### src/rtl/apb_master_bridge_pkg.sv
// Shared types and defaults for the APB requester bridge.
// State encoding is fixed so it reads the same in waveforms and in software debug dumps.
package apb_master_pkg;

    typedef enum logic [1:0] {
        ST_IDLE   = 2'd0,
        ST_SETUP  = 2'd1,
        ST_ACCESS = 2'd2,
        ST_RESP   = 2'd3
    } apb_state_t;

    typedef struct packed {
        logic err;
        logic timeout;
    } rsp_status_t;

    localparam int unsigned APB_TIMEOUT_CYCLES_DEFAULT = 16;

    // Counter width needed to hold 0..n-1, never narrower than one bit.
    function automatic int unsigned cnt_width(input int unsigned n);
        return (n < 2) ? 1 : $clog2(n);
    endfunction

endpackage

### src/rtl/apb_master_bridge_if.sv
// Command/response port plus APB requester signals of the bridge.
// master = the bridge itself, slave = initiator and peripheral side.
interface apb_master_bridge_if #(
    parameter int unsigned ADDR_WIDTH = 32,
    parameter int unsigned DATA_WIDTH = 32
);
    logic                  req_valid;
    logic                  req_ready;
    logic                  req_write;
    logic [ADDR_WIDTH-1:0] req_addr;
    logic [DATA_WIDTH-1:0] req_wdata;

    logic                  rsp_valid;
    logic                  rsp_ready;
    logic [DATA_WIDTH-1:0] rsp_rdata;
    logic                  rsp_err;
    logic                  rsp_timeout;

    logic                  PSEL;
    logic                  PENABLE;
    logic                  PWRITE;
    logic [ADDR_WIDTH-1:0] PADDR;
    logic [DATA_WIDTH-1:0] PWDATA;
    logic [DATA_WIDTH-1:0] PRDATA;
    logic                  PREADY;
    logic                  PSLVERR;

    modport master (
        input  req_valid, req_write, req_addr, req_wdata, rsp_ready,
        input  PRDATA, PREADY, PSLVERR,
        output req_ready, rsp_valid, rsp_rdata, rsp_err, rsp_timeout,
        output PSEL, PENABLE, PWRITE, PADDR, PWDATA
    );

    modport slave (
        output req_valid, req_write, req_addr, req_wdata, rsp_ready,
        output PRDATA, PREADY, PSLVERR,
        input  req_ready, rsp_valid, rsp_rdata, rsp_err, rsp_timeout,
        input  PSEL, PENABLE, PWRITE, PADDR, PWDATA
    );
endinterface

### src/rtl/apb_master_bridge_wdt_counter.sv
// Wait-state watchdog: counts enabled cycles since clear, flags the LIMIT-th one.
// Latency: tc is combinational in the cycle that would complete LIMIT enabled cycles.
// Backpressure: none; holds at terminal count until cleared.
module apb_wdt_counter
    import apb_master_pkg::*;
#(
    parameter int unsigned LIMIT = APB_TIMEOUT_CYCLES_DEFAULT
) (
    input  logic PCLK,
    input  logic PRESETn,
    input  logic clr,
    input  logic en,
    output logic tc
);
    localparam int unsigned CW = cnt_width(LIMIT);

    logic [CW-1:0] count;

    assign tc = en && (count == CW'(LIMIT - 1));

    always_ff @(posedge PCLK or negedge PRESETn) begin
        if (!PRESETn) begin
            count <= '0;
        end else if (clr) begin
            count <= '0;
        end else if (en && !tc) begin
            count <= count + 1'b1;
        end
    end
endmodule

### src/rtl/apb_master_bridge.sv
// APB requester: one valid/ready command in, one APB transfer out, response held until taken.
// Latency: accept->SETUP->ACCESS->RESP, 4 cycles min per transfer, +1 per PREADY-low cycle.
// Backpressure: req_ready only in IDLE; RESP held until rsp_ready. Watchdog: APB_MASTER_TIMEOUT_EN.
module apb_master_bridge
    import apb_master_pkg::*;
#(
    parameter int unsigned ADDR_WIDTH     = 32,
    parameter int unsigned DATA_WIDTH     = 32,
    parameter int unsigned TIMEOUT_CYCLES = APB_TIMEOUT_CYCLES_DEFAULT
) (
    input  logic                  PCLK,
    input  logic                  PRESETn,
    apb_master_bridge_if.master   bus
);
    apb_state_t            state;
    apb_state_t            state_nxt;
    logic                  accept;
    logic                  done;
    logic                  timeout_hit;

    logic [ADDR_WIDTH-1:0] paddr_q;
    logic [DATA_WIDTH-1:0] pwdata_q;
    logic                  pwrite_q;
    logic [DATA_WIDTH-1:0] rdata_q;
    rsp_status_t           status_q;

    assign accept = bus.req_valid && (state == ST_IDLE);
    assign done   = (state == ST_ACCESS) && bus.PREADY;

`ifdef APB_MASTER_TIMEOUT_EN
    logic wdt_clr;
    logic wdt_en;

    assign wdt_clr = (state == ST_SETUP);
    assign wdt_en  = (state == ST_ACCESS) && !bus.PREADY;

    apb_wdt_counter #(
        .LIMIT (TIMEOUT_CYCLES)
    ) u_wdt (
        .PCLK    (PCLK),
        .PRESETn (PRESETn),
        .clr     (wdt_clr),
        .en      (wdt_en),
        .tc      (timeout_hit)
    );
`else
    logic unused_timeout_cfg;

    assign timeout_hit        = 1'b0;
    assign unused_timeout_cfg = (TIMEOUT_CYCLES == 0);
`endif

    always_comb begin
        state_nxt = state;
        case (state)
            ST_IDLE:   if (accept) state_nxt = ST_SETUP;
            ST_SETUP:  state_nxt = ST_ACCESS;
            ST_ACCESS: if (done || timeout_hit) state_nxt = ST_RESP;
            ST_RESP:   if (bus.rsp_ready) state_nxt = ST_IDLE;
            default:   state_nxt = ST_IDLE;
        endcase
    end

    // State resets asynchronously, so PSEL/PENABLE decoded from it drop at once.
    always_ff @(posedge PCLK or negedge PRESETn) begin
        if (!PRESETn) state <= ST_IDLE;
        else          state <= state_nxt;
    end

    always_ff @(posedge PCLK or negedge PRESETn) begin
        if (!PRESETn) begin
            paddr_q  <= '0;
            pwdata_q <= '0;
            pwrite_q <= 1'b0;
        end else if (accept) begin
            paddr_q  <= bus.req_addr;
            pwdata_q <= bus.req_wdata;
            pwrite_q <= bus.req_write;
        end
    end

    // PRDATA/PSLVERR are only meaningful in the completing ACCESS cycle.
    always_ff @(posedge PCLK or negedge PRESETn) begin
        if (!PRESETn) begin
            rdata_q  <= '0;
            status_q <= '0;
        end else if (done) begin
            rdata_q  <= pwrite_q ? '0 : bus.PRDATA;
            status_q <= '{err: bus.PSLVERR, timeout: 1'b0};
        end else if (timeout_hit) begin
            rdata_q  <= '0;
            status_q <= '{err: 1'b1, timeout: 1'b1};
        end
    end

    assign bus.req_ready   = (state == ST_IDLE);
    assign bus.rsp_valid   = (state == ST_RESP);
    assign bus.rsp_rdata   = rdata_q;
    assign bus.rsp_err     = status_q.err;
    assign bus.rsp_timeout = status_q.timeout;

    assign bus.PSEL        = (state == ST_SETUP) || (state == ST_ACCESS);
    assign bus.PENABLE     = (state == ST_ACCESS);
    assign bus.PADDR       = paddr_q;
    assign bus.PWRITE      = pwrite_q;
    assign bus.PWDATA      = pwdata_q;
endmodule

### src/flat_wrapper.sv
// flat-port wrapper written by rule: the top's interface ports become plain ports
module apb_master_bridge_flat import apb_master_pkg::*;
#(
    parameter int unsigned ADDR_WIDTH     = 32,
    parameter int unsigned DATA_WIDTH     = 32,
    parameter int unsigned TIMEOUT_CYCLES = APB_TIMEOUT_CYCLES_DEFAULT
)
  (PCLK, PRESETn, bus_req_valid, bus_req_write, bus_req_addr, bus_req_wdata, bus_rsp_ready, bus_PRDATA, bus_PREADY, bus_PSLVERR, bus_req_ready, bus_rsp_valid, bus_rsp_rdata, bus_rsp_err, bus_rsp_timeout, bus_PSEL, bus_PENABLE, bus_PWRITE, bus_PADDR, bus_PWDATA);
  apb_master_bridge_if #(.ADDR_WIDTH(ADDR_WIDTH), .DATA_WIDTH(DATA_WIDTH)) bus_i ();
  input  logic PCLK;
  input  logic PRESETn;
  input wire logic [$bits(bus_i.req_valid)-1:0] bus_req_valid;
  input wire logic [$bits(bus_i.req_write)-1:0] bus_req_write;
  input wire logic [$bits(bus_i.req_addr)-1:0] bus_req_addr;
  input wire logic [$bits(bus_i.req_wdata)-1:0] bus_req_wdata;
  input wire logic [$bits(bus_i.rsp_ready)-1:0] bus_rsp_ready;
  input wire logic [$bits(bus_i.PRDATA)-1:0] bus_PRDATA;
  input wire logic [$bits(bus_i.PREADY)-1:0] bus_PREADY;
  input wire logic [$bits(bus_i.PSLVERR)-1:0] bus_PSLVERR;
  output wire logic [$bits(bus_i.req_ready)-1:0] bus_req_ready;
  output wire logic [$bits(bus_i.rsp_valid)-1:0] bus_rsp_valid;
  output wire logic [$bits(bus_i.rsp_rdata)-1:0] bus_rsp_rdata;
  output wire logic [$bits(bus_i.rsp_err)-1:0] bus_rsp_err;
  output wire logic [$bits(bus_i.rsp_timeout)-1:0] bus_rsp_timeout;
  output wire logic [$bits(bus_i.PSEL)-1:0] bus_PSEL;
  output wire logic [$bits(bus_i.PENABLE)-1:0] bus_PENABLE;
  output wire logic [$bits(bus_i.PWRITE)-1:0] bus_PWRITE;
  output wire logic [$bits(bus_i.PADDR)-1:0] bus_PADDR;
  output wire logic [$bits(bus_i.PWDATA)-1:0] bus_PWDATA;
  assign bus_i.req_valid = bus_req_valid;
  assign bus_i.req_write = bus_req_write;
  assign bus_i.req_addr = bus_req_addr;
  assign bus_i.req_wdata = bus_req_wdata;
  assign bus_i.rsp_ready = bus_rsp_ready;
  assign bus_i.PRDATA = bus_PRDATA;
  assign bus_i.PREADY = bus_PREADY;
  assign bus_i.PSLVERR = bus_PSLVERR;
  assign bus_req_ready = bus_i.req_ready;
  assign bus_rsp_valid = bus_i.rsp_valid;
  assign bus_rsp_rdata = bus_i.rsp_rdata;
  assign bus_rsp_err = bus_i.rsp_err;
  assign bus_rsp_timeout = bus_i.rsp_timeout;
  assign bus_PSEL = bus_i.PSEL;
  assign bus_PENABLE = bus_i.PENABLE;
  assign bus_PWRITE = bus_i.PWRITE;
  assign bus_PADDR = bus_i.PADDR;
  assign bus_PWDATA = bus_i.PWDATA;
  apb_master_bridge #(.ADDR_WIDTH(ADDR_WIDTH), .DATA_WIDTH(DATA_WIDTH), .TIMEOUT_CYCLES(TIMEOUT_CYCLES)) u_core (.PCLK(PCLK), .PRESETn(PRESETn), .bus(bus_i));
endmodule
### config.mk
export PLATFORM = ihp-sg13g2
export DESIGN_NAME = apb_master_bridge_flat
export DESIGN_NICKNAME = d
export VERILOG_FILES = /design/src/rtl/apb_master_bridge_pkg.sv /design/src/rtl/apb_master_bridge_if.sv /design/src/rtl/apb_master_bridge_wdt_counter.sv /design/src/rtl/apb_master_bridge.sv /design/src/flat_wrapper.sv
export SDC_FILE = /design/constraint.sdc
export NUM_CORES = 1
export LEC_CHECK = 0
export BUFFER_PORTS_ARGS = -buffer_cell sg13g2_buf_2
export CELL_PAD_IN_SITES_DETAIL_PLACEMENT = 1
export CELL_PAD_IN_SITES_GLOBAL_PLACEMENT = 1
export CORE_MARGIN = 20
export CORE_UTILIZATION = 39
export CTS_BUF_LIST = sg13g2_buf_4
export CTS_CLUSTER_SIZE = 4
export DETAILED_ROUTE_END_ITERATION = 10
export GPL_ROUTABILITY_DRIVEN = 0
export PLACE_DENSITY = 0.87
export SETUP_SLACK_MARGIN = 0.15
export SLEW_MARGIN = 20
export SYNTH_ARGS = -nofsm -noshare
export SYNTH_HDL_FRONTEND = slang
export SYNTH_SLANG_ARGS = --single-unit
### constraint.sdc
create_clock -name PCLK -period 1.02 [get_ports PCLK]
set_input_delay 0.051 -clock PCLK [delete_from_list [all_inputs] [get_ports PCLK]]
set_output_delay 0.051 -clock PCLK [all_outputs]
set_load 0.02 [all_outputs]
==> qor.log, run 1 <==
qor: logic_synthesis.synthesis.area 0.00723 sq mm
qor: critical_path.timing.critical_path.to_type flop
qor: die.die_x 176 um
qor: critical_path.worst_path_max_delay_cell sg13g2_dfrbpq_2
qor: die.die-height 176 um
qor: detailed_routing.finalWirelength 24,500 um
qor: grt.grt_first_pass_wirelength 34,300 um
qor: sta.total_of_endpoints_with_negative_setup_slack_in_the_final_report 0
qor: sta.worst_slack 0.104 ns
qor: critical_path.critical_path.max_stage_delay 0.22 ns
qor: sta.slew_violations 0
qor: sta.final.setup_skew 0.0129 ns
qor: clock_tree.clock_latency 0.29 ns
qor: layout.areaGrowthSynthToFinish 63.7%
qor: clock_tree.clkSinkCount 100
qor: detailed_routing.drt_pass1_iterations 4
qor: layout.most_common_library_cell_in_the_layout_ignoring_fill_and_taps sg13g2_buf_2
qor: grt.grt-ovfl-total 0
qor: grt.grt_start_max_net_pins 17
qor: placed_design.post-dp-hpwl 15,500 um
qor: logic_synthesis.yosys.area_share.xor_xnor 0.201%
qor: logic_synthesis.mappedNetlistNets 395
qor: layout.mostFrequentLayoutCells sg13g2_buf_2, sg13g2_dlygate4sd3_1, sg13g2_dfrbpq_1, sg13g2_mux2_1, sg13g2_o21ai_1
qor: sta.hold_viol_final 0
qor: layout.diodes 0
qor: detailed_routing.vias 3,709
qor: min_path.hold_path_class input port to asynchronous set/reset pin
qor: sta.worstMarginPinSlew 0.246 ns
qor: die.start_util 40.3%
qor: logic_synthesis.netlist_instances 292
qor: pwr.ir_drop 18.1 mV
qor: layout.share_of_post_route_cells_with_drive_strength_above_1 39.6%
qor: layout.fin_nets 764
qor: critical_path.critPathCapture u_core.bus.PWDATA[4]
qor: logic_synthesis.yosys.cell_types.count 18
qor: placed_design.port-buffer-count 204
qor: sta.setup_tns 0 ns
qor: grt.antenna_found_initial 0
qor: grt.via_count_of_the_first_global_routing_pass 3,945
qor: logic_synthesis.post_synth_mux_area_share 16.6%
qor: logic_synthesis.synth_comb_area_leader multiplexers
qor: critical_path.cp.required 1.18 ns
qor: detailed_routing.route.antenna.remaining_nets 0
qor: detailed_routing.drc 0
qor: sta.grt_setup_unrepaired true
qor: critical_path.crit-reg2reg-launch u_core.state[0]
qor: die.pin_count 206
qor: clock_tree.clock_pin_slew_worst_setup_and_hold_paths 0.06 ns
qor: die.tap_cells 0
qor: outcome.status finished, violations left
qor: critical_path.crit-reg2reg-capture u_core.bus.PWDATA[4]
qor: clock_tree.cts_h_tree_depth 4
qor: logic_synthesis.synth_warnings 1
qor: pwr.total_leakage_power 437 nW
qor: sta.max-slew-margin-rel 90.2%
qor: clock_tree.cts_tree done
qor: critical_path.timing.critical_path.cells nor2_2, nand2_2, buf_8, buf_16, mux2_1
qor: critical_path.critPathMaxFanout 8
qor: critical_path.start_kind flop
qor: critical_path.rr_worst_depth 5
qor: detailed_routing.vias_per_cell 5.53
qor: sta.fin_crit_sh 89.8%
qor: detailed_routing.detail_route.iter0.violations 215
qor: logic_synthesis.synthSimpleGateAreaFrac 8.03%
qor: logic_synthesis.ys_seq_area_share 67.7%
qor: sta.maxClockFrequency 1.09 GHz
qor: die.core_region_area 0.0180 sq mm
qor: critical_path.setup_slack_on_the_worst_flop_to_flop_path 0.10 ns
qor: sta.max_fanout_violation_count 1
qor: placed_design.dp_worst_setup_slack 0.0286 ns
qor: critical_path.critical_path_data_arrival_time 1.08 ns
qor: die.floorplan.die_area 0.0310 sq mm
qor: pwr.power_per_cell_area 1400 mW/mm^2
qor: clock_tree.cts.root.buffer_cell sg13g2_buf_4
qor: logic_synthesis.synth-seq-cells 100
qor: critical_path.setup.worst_path.class flop to flop
qor: critical_path.critical_path.startpoint u_core.state[0]
qor: run.max_cap_violations 0
qor: logic_synthesis.synth.avg_cell_area 24.8 sq um
qor: sta.layout_min_cycle_time 0.916 ns
qor: clock_tree.number_of_buffers_inserted_during_clock_tree_synthesis 17
qor: die.rows 35
qor: logic_synthesis.postSynth.topFlopCell sg13g2_dfrbpq_1
qor: clock_tree.ctsLongestPathBuffers 2
qor: detailed_routing.post_drt_wl_per_cell 36.5 um
qor: grt.track_usage 10.2%
qor: outcome.failed_checks fanout limit
qor: logic_synthesis.synth_compound_area_share 4.39%
[state kept, by name (all words and copies together), names as in the netlist]
signal	cells
u_core.bus.PWDATA	32
u_core.bus.PWRITE	1
u_core.bus.rsp_rdata	32
u_core.bus.rsp_err	1
u_core.state	2
u_core.bus.PADDR	32
[worst max-delay path, delay by kind of cell (launching register included)]
| kind | cells | cell delay, ns |
|---|---|---|
| flops | 1 | 0.22 |
| buf+inv | 2 | 0.21 |
| simple gates | 2 | 0.21 |
| mux | 1 | 0.16 |
[synthesized netlist by cell type, types with 4 or more instances]
cell type / count / area (sq um)
sg13g2_buf_2: 5 / 45.4
sg13g2_mux2_1: 66 / 1200
sg13g2_o21ai_1: 34 / 308
sg13g2_nand2_1: 33 / 240
sg13g2_buf_1: 8 / 58.1
sg13g2_nand2b_1: 32 / 290
sg13g2_buf_8: 4 / 94.3
sg13g2_dfrbpq_1: 100 / 4900
[report_power, final]
group	internal, mW	total (mW)	switching, mW
clock	0.647	1.57	0.926
combinational	3.14	6.25	3.11
sequential	7.98	8.77	0.796
total	11.8	16.6	4.83
[through the flow]
| stage | hold WS [ns] | cells | util [%] | power [mW] | instance area [sq um] |
|---|---|---|---|---|---|
| 3_3_place_gp | 0.201 | 529 | 52.5 | 13.9 | 9440 |
| 4_1_cts | 0.00349 | 665 | 64.3 | 16.0 | 11600 |
| 3_5_place_dp | 0.212 | 529 | 52.5 | 14.1 | 9440 |
| 6_report | 0.0904 | 671 | 65.9 | 16.6 | 11800 |
| 5_1_grt | 0.0657 | 671 | 65.9 | 17.3 | 11800 |
| 2_1_floorplan | 0.126 | 292 | - | 11.5 | 7240 |
[repair_timing]
item	4_1_cts	5_1_grt
hold endpoints to repair	100	2
pin swaps	7	14
hold buffers	100	1
endpoints found under the setup margin	78	90
resized for setup	23	24
setup buffers	7	5
[per-layer routing]
layer	part of all wire (%)	global-route usage (%)	wire length, um	up-vias
Metal4	2.8	0.367	685	0
Metal3	36	13.0	8720	74
Metal2	62	29.6	15100	1809
Metal1	-	-	-	1826
Metal5	0	0	0	-
[worst min-delay path by stage]
stage | to | slack, ns | cells after the start
3_5_place_dp | u_core.state[1] | 0.21 | 2
3_3_place_gp | u_core.state[1] | 0.20 | 2
4_1_cts | u_core.bus.PADDR[15] | 0.003 | 1
5_1_grt | u_core.bus.rsp_rdata[4] | 0.07 | 2
2_1_floorplan | u_core.state[1] | 0.13 | 1
6_report | u_core.bus.rsp_rdata[4] | 0.09 | 2
[logic make-up after synthesis]
logic type | Yosys count
other | 1
AOI/OAI and AO/OA | 35
muxes | 66
xor gates and xnor gates | 1
and+or+nand+nor | 70
DFF | 100
buffers and inverters | 19
[final cells by class]
cell class / instances / area, sq um
multi-input cells: 172 / 2120
clock buffers: 17 / 247
inverters: 1 / 7.26
fillers: 1041 / 6130
clock inverters: 12 / 65.3
flip-flops and latches: 100 / 4900
repair buffers: 368 / 4490
tie cells: 1 / 7.26
(Power assumes the default switching activity.)
==> run 2: changes to the inputs <==
--- a/config.mk
+++ b/config.mk
@@ -15,7 +15,7 @@
 export DETAILED_ROUTE_END_ITERATION = 10
 export GPL_ROUTABILITY_DRIVEN = 0
 export PLACE_DENSITY = 0.87
-export SETUP_SLACK_MARGIN = 0.15
+export SETUP_SLACK_MARGIN = 0.2
 export SLEW_MARGIN = 20
 export SYNTH_ARGS = -nofsm -noshare
 export SYNTH_HDL_FRONTEND = slang
==> qor.log, run 2 (synthesis gave the netlist of run 1 again) <==
qor: outcome.status finished, violations left
qor: outcome.failed_checks fanout limit
qor: detailed_routing.drc 0
qor: detailed_routing.vias_per_cell 5.47
qor: placed_design.post-dp-hpwl 15,500 um
qor: critical_path.setup.worst_path.class flop to flop
qor: placed_design.placed_cells 531
qor: pwr.ir_drop 25.7 mV
qor: sta.layout_min_cycle_time 0.904 ns
qor: sta.max_fanout_violation_count 1
qor: sta.final.setup_skew 0.00738 ns
qor: grt.grt-ovfl-total 0
qor: die.core_region_area 0.0180 sq mm
qor: critical_path.cp.required 1.17 ns
qor: clock_tree.clock_pin_slew_worst_setup_and_hold_paths 0.05 ns
qor: sta.fin_crit_sh 88.7%
qor: pwr.total_leakage_power 422 nW
qor: sta.setup_tns 0 ns
qor: clock_tree.number_of_buffers_inserted_during_clock_tree_synthesis 17
qor: grt.antenna_found_initial 0
qor: die.pin_count 206
qor: detailed_routing.drt_pass1_iterations 4
qor: grt.grt_first_pass_wirelength 34,900 um
qor: sta.total_of_endpoints_with_negative_setup_slack_in_the_final_report 0
qor: layout.diodes 0
qor: layout.fin_util 67.8%
qor: clock_tree.clkSinkCount 100
qor: clock_tree.cts_tree done
qor: sta.slew_violations 0
qor: critical_path.start_kind flop
qor: critical_path.critical_path_data_arrival_time 1.06 ns
qor: sta.maxClockFrequency 1.11 GHz
qor: placed_design.port-buffer-count 204
qor: layout.multi_input_area 0.00214 sq mm
qor: clock_tree.clock_latency 0.30 ns
qor: die.die_x 176 um
qor: die.start_util 40.3%
qor: detailed_routing.detail_route.iter0.violations 219
qor: layout.final_cells 673
qor: clock_tree.ctsLongestPathBuffers 2
qor: grt.grt_start_max_net_pins 17
qor: die.tap_cells 0
qor: layout.share_of_post_route_cells_with_drive_strength_above_1 41.5%
qor: placed_design.placed_area 0.00943 sq mm
qor: run.max_cap_violations 0
qor: min_path.hold_path_class input port to flop
qor: critical_path.critPathMaxFanout 8
qor: detailed_routing.vias 3,684
qor: sta.max-slew-margin-rel 89.9%
qor: die.die-height 176 um
qor: die.floorplan.die_area 0.0310 sq mm
qor: sta.worstMarginPinSlew 0.253 ns
qor: layout.fill_cells 1,019
qor: clock_tree.cts.root.buffer_cell sg13g2_buf_4
qor: grt.via_count_of_the_first_global_routing_pass 3,970
qor: layout.final_area 0.0122 sq mm
qor: layout.areaGrowthSynthToFinish 68.5%
qor: layout.register_area 0.00490 sq mm
qor: layout.most_common_library_cell_in_the_layout_ignoring_fill_and_taps sg13g2_buf_2
qor: sta.hold_viol_final 0
qor: critical_path.timing.critical_path.to_type flop
qor: layout.fin_nets 766
qor: grt.track_usage 10.5%
qor: layout.mostFrequentLayoutCells sg13g2_buf_2, sg13g2_dlygate4sd3_1, sg13g2_dfrbpq_1, sg13g2_mux2_1, sg13g2_o21ai_1
qor: detailed_routing.route.antenna.remaining_nets 0
qor: sta.grt_setup_unrepaired true
qor: clock_tree.cts_h_tree_depth 4
qor: detailed_routing.finalWirelength 24,800 um
qor: pwr.power_per_cell_area 1400 mW/mm^2
qor: detailed_routing.post_drt_wl_per_cell 36.8 um
qor: die.rows 35
==> run 2: routing by layer <==
layer   part of all wire (%)  GRT usage, %  vias to the layer above  routed length [um]
Metal1                     -             -                     1821                   -
Metal2                    64          31.6                     1813               15800
Metal3                    35          12.6                       50                8670
Metal4                   1.2             0                        0                 292
Metal5                     0             0                        -                   0
==> run 2: cell type report <==
class / instances / area share, %
inverter: 1 / 0.0447
multi-input combinational: 172 / 17.6
tie: 1 / 0.0595
timing repair buffer: 370 / 39.5
clock inverter: 12 / 0.536
sequential: 100 / 40.2
clock buffer: 17 / 2.02
==> run 2: final timing paths <==
path                       slack (ns)                      from                       end  depth (start not counted)
max                              0.12           u_core.state[0]  u_core.bus.rsp_rdata[28]                          5
min                              0.16                bus_PREADY  u_core.bus.rsp_rdata[22]                          5
max reg2reg                      0.12           u_core.state[0]  u_core.bus.rsp_rdata[28]                          5
min reg2reg                      0.30  u_core.bus.rsp_rdata[25]  u_core.bus.rsp_rdata[25]                          2
max in group asynchronous        0.26                   PRESETn     u_core.bus.PWDATA[26]                          4
min in group asynchronous        0.38                   PRESETn      u_core.bus.PADDR[16]                          2
==> run 2: power breakdown <==
group	total, mW	internal (mW)	switching (mW)
clock	1.57	0.647	0.918
combinational	6.66	3.45	3.21
sequential	8.78	7.98	0.806
total	17.0	12.1	4.93
==> run 2: what timing repair did <==
| item | 4_1_cts | 5_1_grt |
|---|---|---|
| resized for setup | 58 | 16 |
| endpoints found under the setup margin | 90 | 103 |
| setup buffers | 11 | 1 |
| pin swaps | 22 | 9 |
| endpoints found under the hold margin | 100 | 3 |
| hold buffers | 100 | 1 |
==> run 2: through the flow <==
stage	setup WS, ns	power (mW)	hold slack, ns
4_1_cts	0.142	16.6	0.00417
6_report	0.116	17.0	0.159
3_3_place_gp	0.0877	13.9	0.203
5_1_grt	0.0468	17.7	0.151
3_5_place_dp	0.0243	14.2	0.228
2_1_floorplan	0.161	11.5	0.126
==> run 2: critical path, stage by stage, from the launching register on <==
cell and delay, ns:
sg13g2_dfrbpq_2 0.21, sg13g2_nand3b_1 0.15, sg13g2_buf_8 0.13, sg13g2_buf_8 0.09
sg13g2_buf_4 0.09, sg13g2_o21ai_1 0.11
==> run 3: changes to the inputs <==
--- a/config.mk
+++ b/config.mk
@@ -14,7 +14,7 @@
 export CTS_CLUSTER_SIZE = 4
 export DETAILED_ROUTE_END_ITERATION = 10
 export GPL_ROUTABILITY_DRIVEN = 0
-export PLACE_DENSITY = 0.87
+export PLACE_DENSITY_LB_ADDON = 0.08
 export SETUP_SLACK_MARGIN = 0.2
 export SLEW_MARGIN = 20
 export SYNTH_ARGS = -nofsm -noshare
==> qor.log, run 3 (synthesis gave the netlist of run 1 again) <==
qor: grt.grt_first_pass_wirelength 31,500 um
qor: detailed_routing.drc 0
qor: detailed_routing.vias 3,618
qor: placed_design.port-buffer-count 204
qor: layout.multi_input_area 0.00212 sq mm
qor: sta.total_of_endpoints_with_negative_setup_slack_in_the_final_report 0
qor: critical_path.critPathMaxFanout 8
qor: sta.final.setup_skew 0.0169 ns
qor: sta.fin_crit_sh 92.3%
qor: critical_path.cp.required 1.19 ns
qor: critical_path.setup.worst_path.class flop to flop
qor: placed_design.placed_area 0.00936 sq mm
qor: clock_tree.cts_tree done
qor: critical_path.start_kind flop
qor: detailed_routing.finalWirelength 22,700 um
qor: sta.hold_viol_final 0
qor: layout.register_area 0.00490 sq mm
qor: clock_tree.cts_h_tree_depth 4
qor: die.pin_count 206
qor: layout.final_area 0.0119 sq mm
qor: layout.fill_cells 1,044
qor: placed_design.placed_cells 528
qor: outcome.failed_checks fanout limit
qor: die.tap_cells 0
qor: critical_path.critical_path_data_arrival_time 1.11 ns
qor: clock_tree.clock_latency 0.30 ns
qor: layout.final_cells 674
qor: sta.grt_setup_unrepaired true
qor: detailed_routing.post_drt_wl_per_cell 33.7 um
qor: pwr.overall_power_consumption 16.6 mW
qor: clock_tree.clkSinkCount 100
qor: min_path.hold_path_class input port to asynchronous set/reset pin
qor: pwr.total_leakage_power 434 nW
qor: grt.track_usage 9.31%
qor: grt.via_count_of_the_first_global_routing_pass 3,939
qor: layout.diodes 0
qor: layout.share_of_post_route_cells_with_drive_strength_above_1 40.1%
qor: critical_path.timing.critical_path.to_type flop
qor: sta.max-slew-margin-rel 88.0%
qor: sta.layout_min_cycle_time 0.941 ns
qor: die.core_region_area 0.0180 sq mm
qor: sta.maxClockFrequency 1.06 GHz
qor: layout.most_common_library_cell_in_the_layout_ignoring_fill_and_taps sg13g2_buf_2
qor: grt.grt-ovfl-total 0
qor: clock_tree.cts.root.buffer_cell sg13g2_buf_4
qor: die.die_x 176 um
qor: sta.max_fanout_violation_count 1
qor: outcome.status finished, violations left
qor: sta.slew_violations 0
qor: run.max_cap_violations 0
qor: die.die-height 176 um
qor: detailed_routing.vias_per_cell 5.37
qor: grt.grt_start_max_net_pins 17
qor: die.floorplan.die_area 0.0310 sq mm
qor: clock_tree.clock_pin_slew_worst_setup_and_hold_paths 0.07 ns
qor: die.rows 35
qor: detailed_routing.route.antenna.remaining_nets 0
qor: clock_tree.number_of_buffers_inserted_during_clock_tree_synthesis 17
qor: layout.mostFrequentLayoutCells sg13g2_buf_2, sg13g2_dlygate4sd3_1, sg13g2_dfrbpq_1, sg13g2_mux2_1, sg13g2_o21ai_1
qor: detailed_routing.drt_pass1_iterations 4
qor: clock_tree.ctsLongestPathBuffers 2
qor: layout.fin_util 66.3%
qor: detailed_routing.detail_route.iter0.violations 164
qor: grt.antenna_found_initial 1
qor: pwr.ir_drop 21.4 mV
qor: die.start_util 40.3%
qor: placed_design.post-dp-hpwl 14,800 um
qor: layout.fin_nets 767
qor: sta.worstMarginPinSlew 0.302 ns
qor: pwr.power_per_cell_area 1390 mW/mm^2
qor: sta.setup_tns 0 ns
qor: layout.areaGrowthSynthToFinish 64.6%
-- run 3: cell count changes in the layout (fill, tap and decap cells not counted), sizes merged --
cell,before,now
buf,286,287
-- run 3: area by class of cell --
class,instances,area share [%]
flip-flops and latches,100,41.2
tie cells,1,0.0609
multi-input cells,172,17.8
clock inverters,12,0.549
clock buffers,17,2.07
repair buffers,371,38.2
inverters,1,0.0914
-- run 3: worst paths after layout --
path,cells past startpoint,slack [ns],start,end
hold reg to reg,2,0.29,u_core.bus.rsp_rdata[21],u_core.bus.rsp_rdata[21]
max in group asynchronous,3,0.57,PRESETn,u_core.bus.rsp_rdata[21]
min in group PCLK,4,0.15,bus_req_valid,u_core.bus.PWDATA[21]
setup / recovery,6,0.08,u_core.state[0],u_core.bus.PADDR[12]
hold / removal,2,0.07,PRESETn,u_core.bus.PADDR[27]
setup reg to reg,6,0.08,u_core.state[0],u_core.bus.PADDR[12]
-- run 3: through the flow --
stage / hold slack [ns] / worst slack, ns
floorplan: 0.126 / 0.161
global placement: 0.210 / 0.0927
detailed placement: 0.206 / 0.0570
CTS: 0.0528 / 0.123
global route: 0.0416 / 0.0244
finish: 0.0709 / 0.0785
-- run 3: report_power, final --
| part | internal, mW | switching (mW) | total, mW |
|---|---|---|---|
| sequential | 7.98 | 0.742 | 8.72 |
| clock | 0.647 | 0.907 | 1.55 |
| combinational | 3.23 | 3.06 | 6.29 |
| total | 11.9 | 4.71 | 16.6 |
-- run 3: critical path, cell delays in order (launching register included) --
cell	delay, ns
sg13g2_dfrbpq_2	0.20
sg13g2_buf_1	0.08
sg13g2_nor2_2	0.08
sg13g2_nand2_2	0.08
sg13g2_buf_8	0.12
sg13g2_buf_16	0.09
sg13g2_mux2_1	0.18
-- run 3: timing repair --
action,in CTS,in global routing
endpoints found under the hold margin,102,0
pin swaps,3,24
hold buffers,101,0
resized for setup,29,33
setup buffers,8,8
endpoints found under the setup margin,96,98
-- run 3: routing by layer --
metal   share of wire [%]  wire length (um)  track usage [%]  vias up
Metal5                  0                 0                0        -
Metal3                 39              8870             13.0       26
Metal1                  -                 -                -     1834
Metal2                 60             13700             25.8     1758
Metal4               0.51               117                0        0
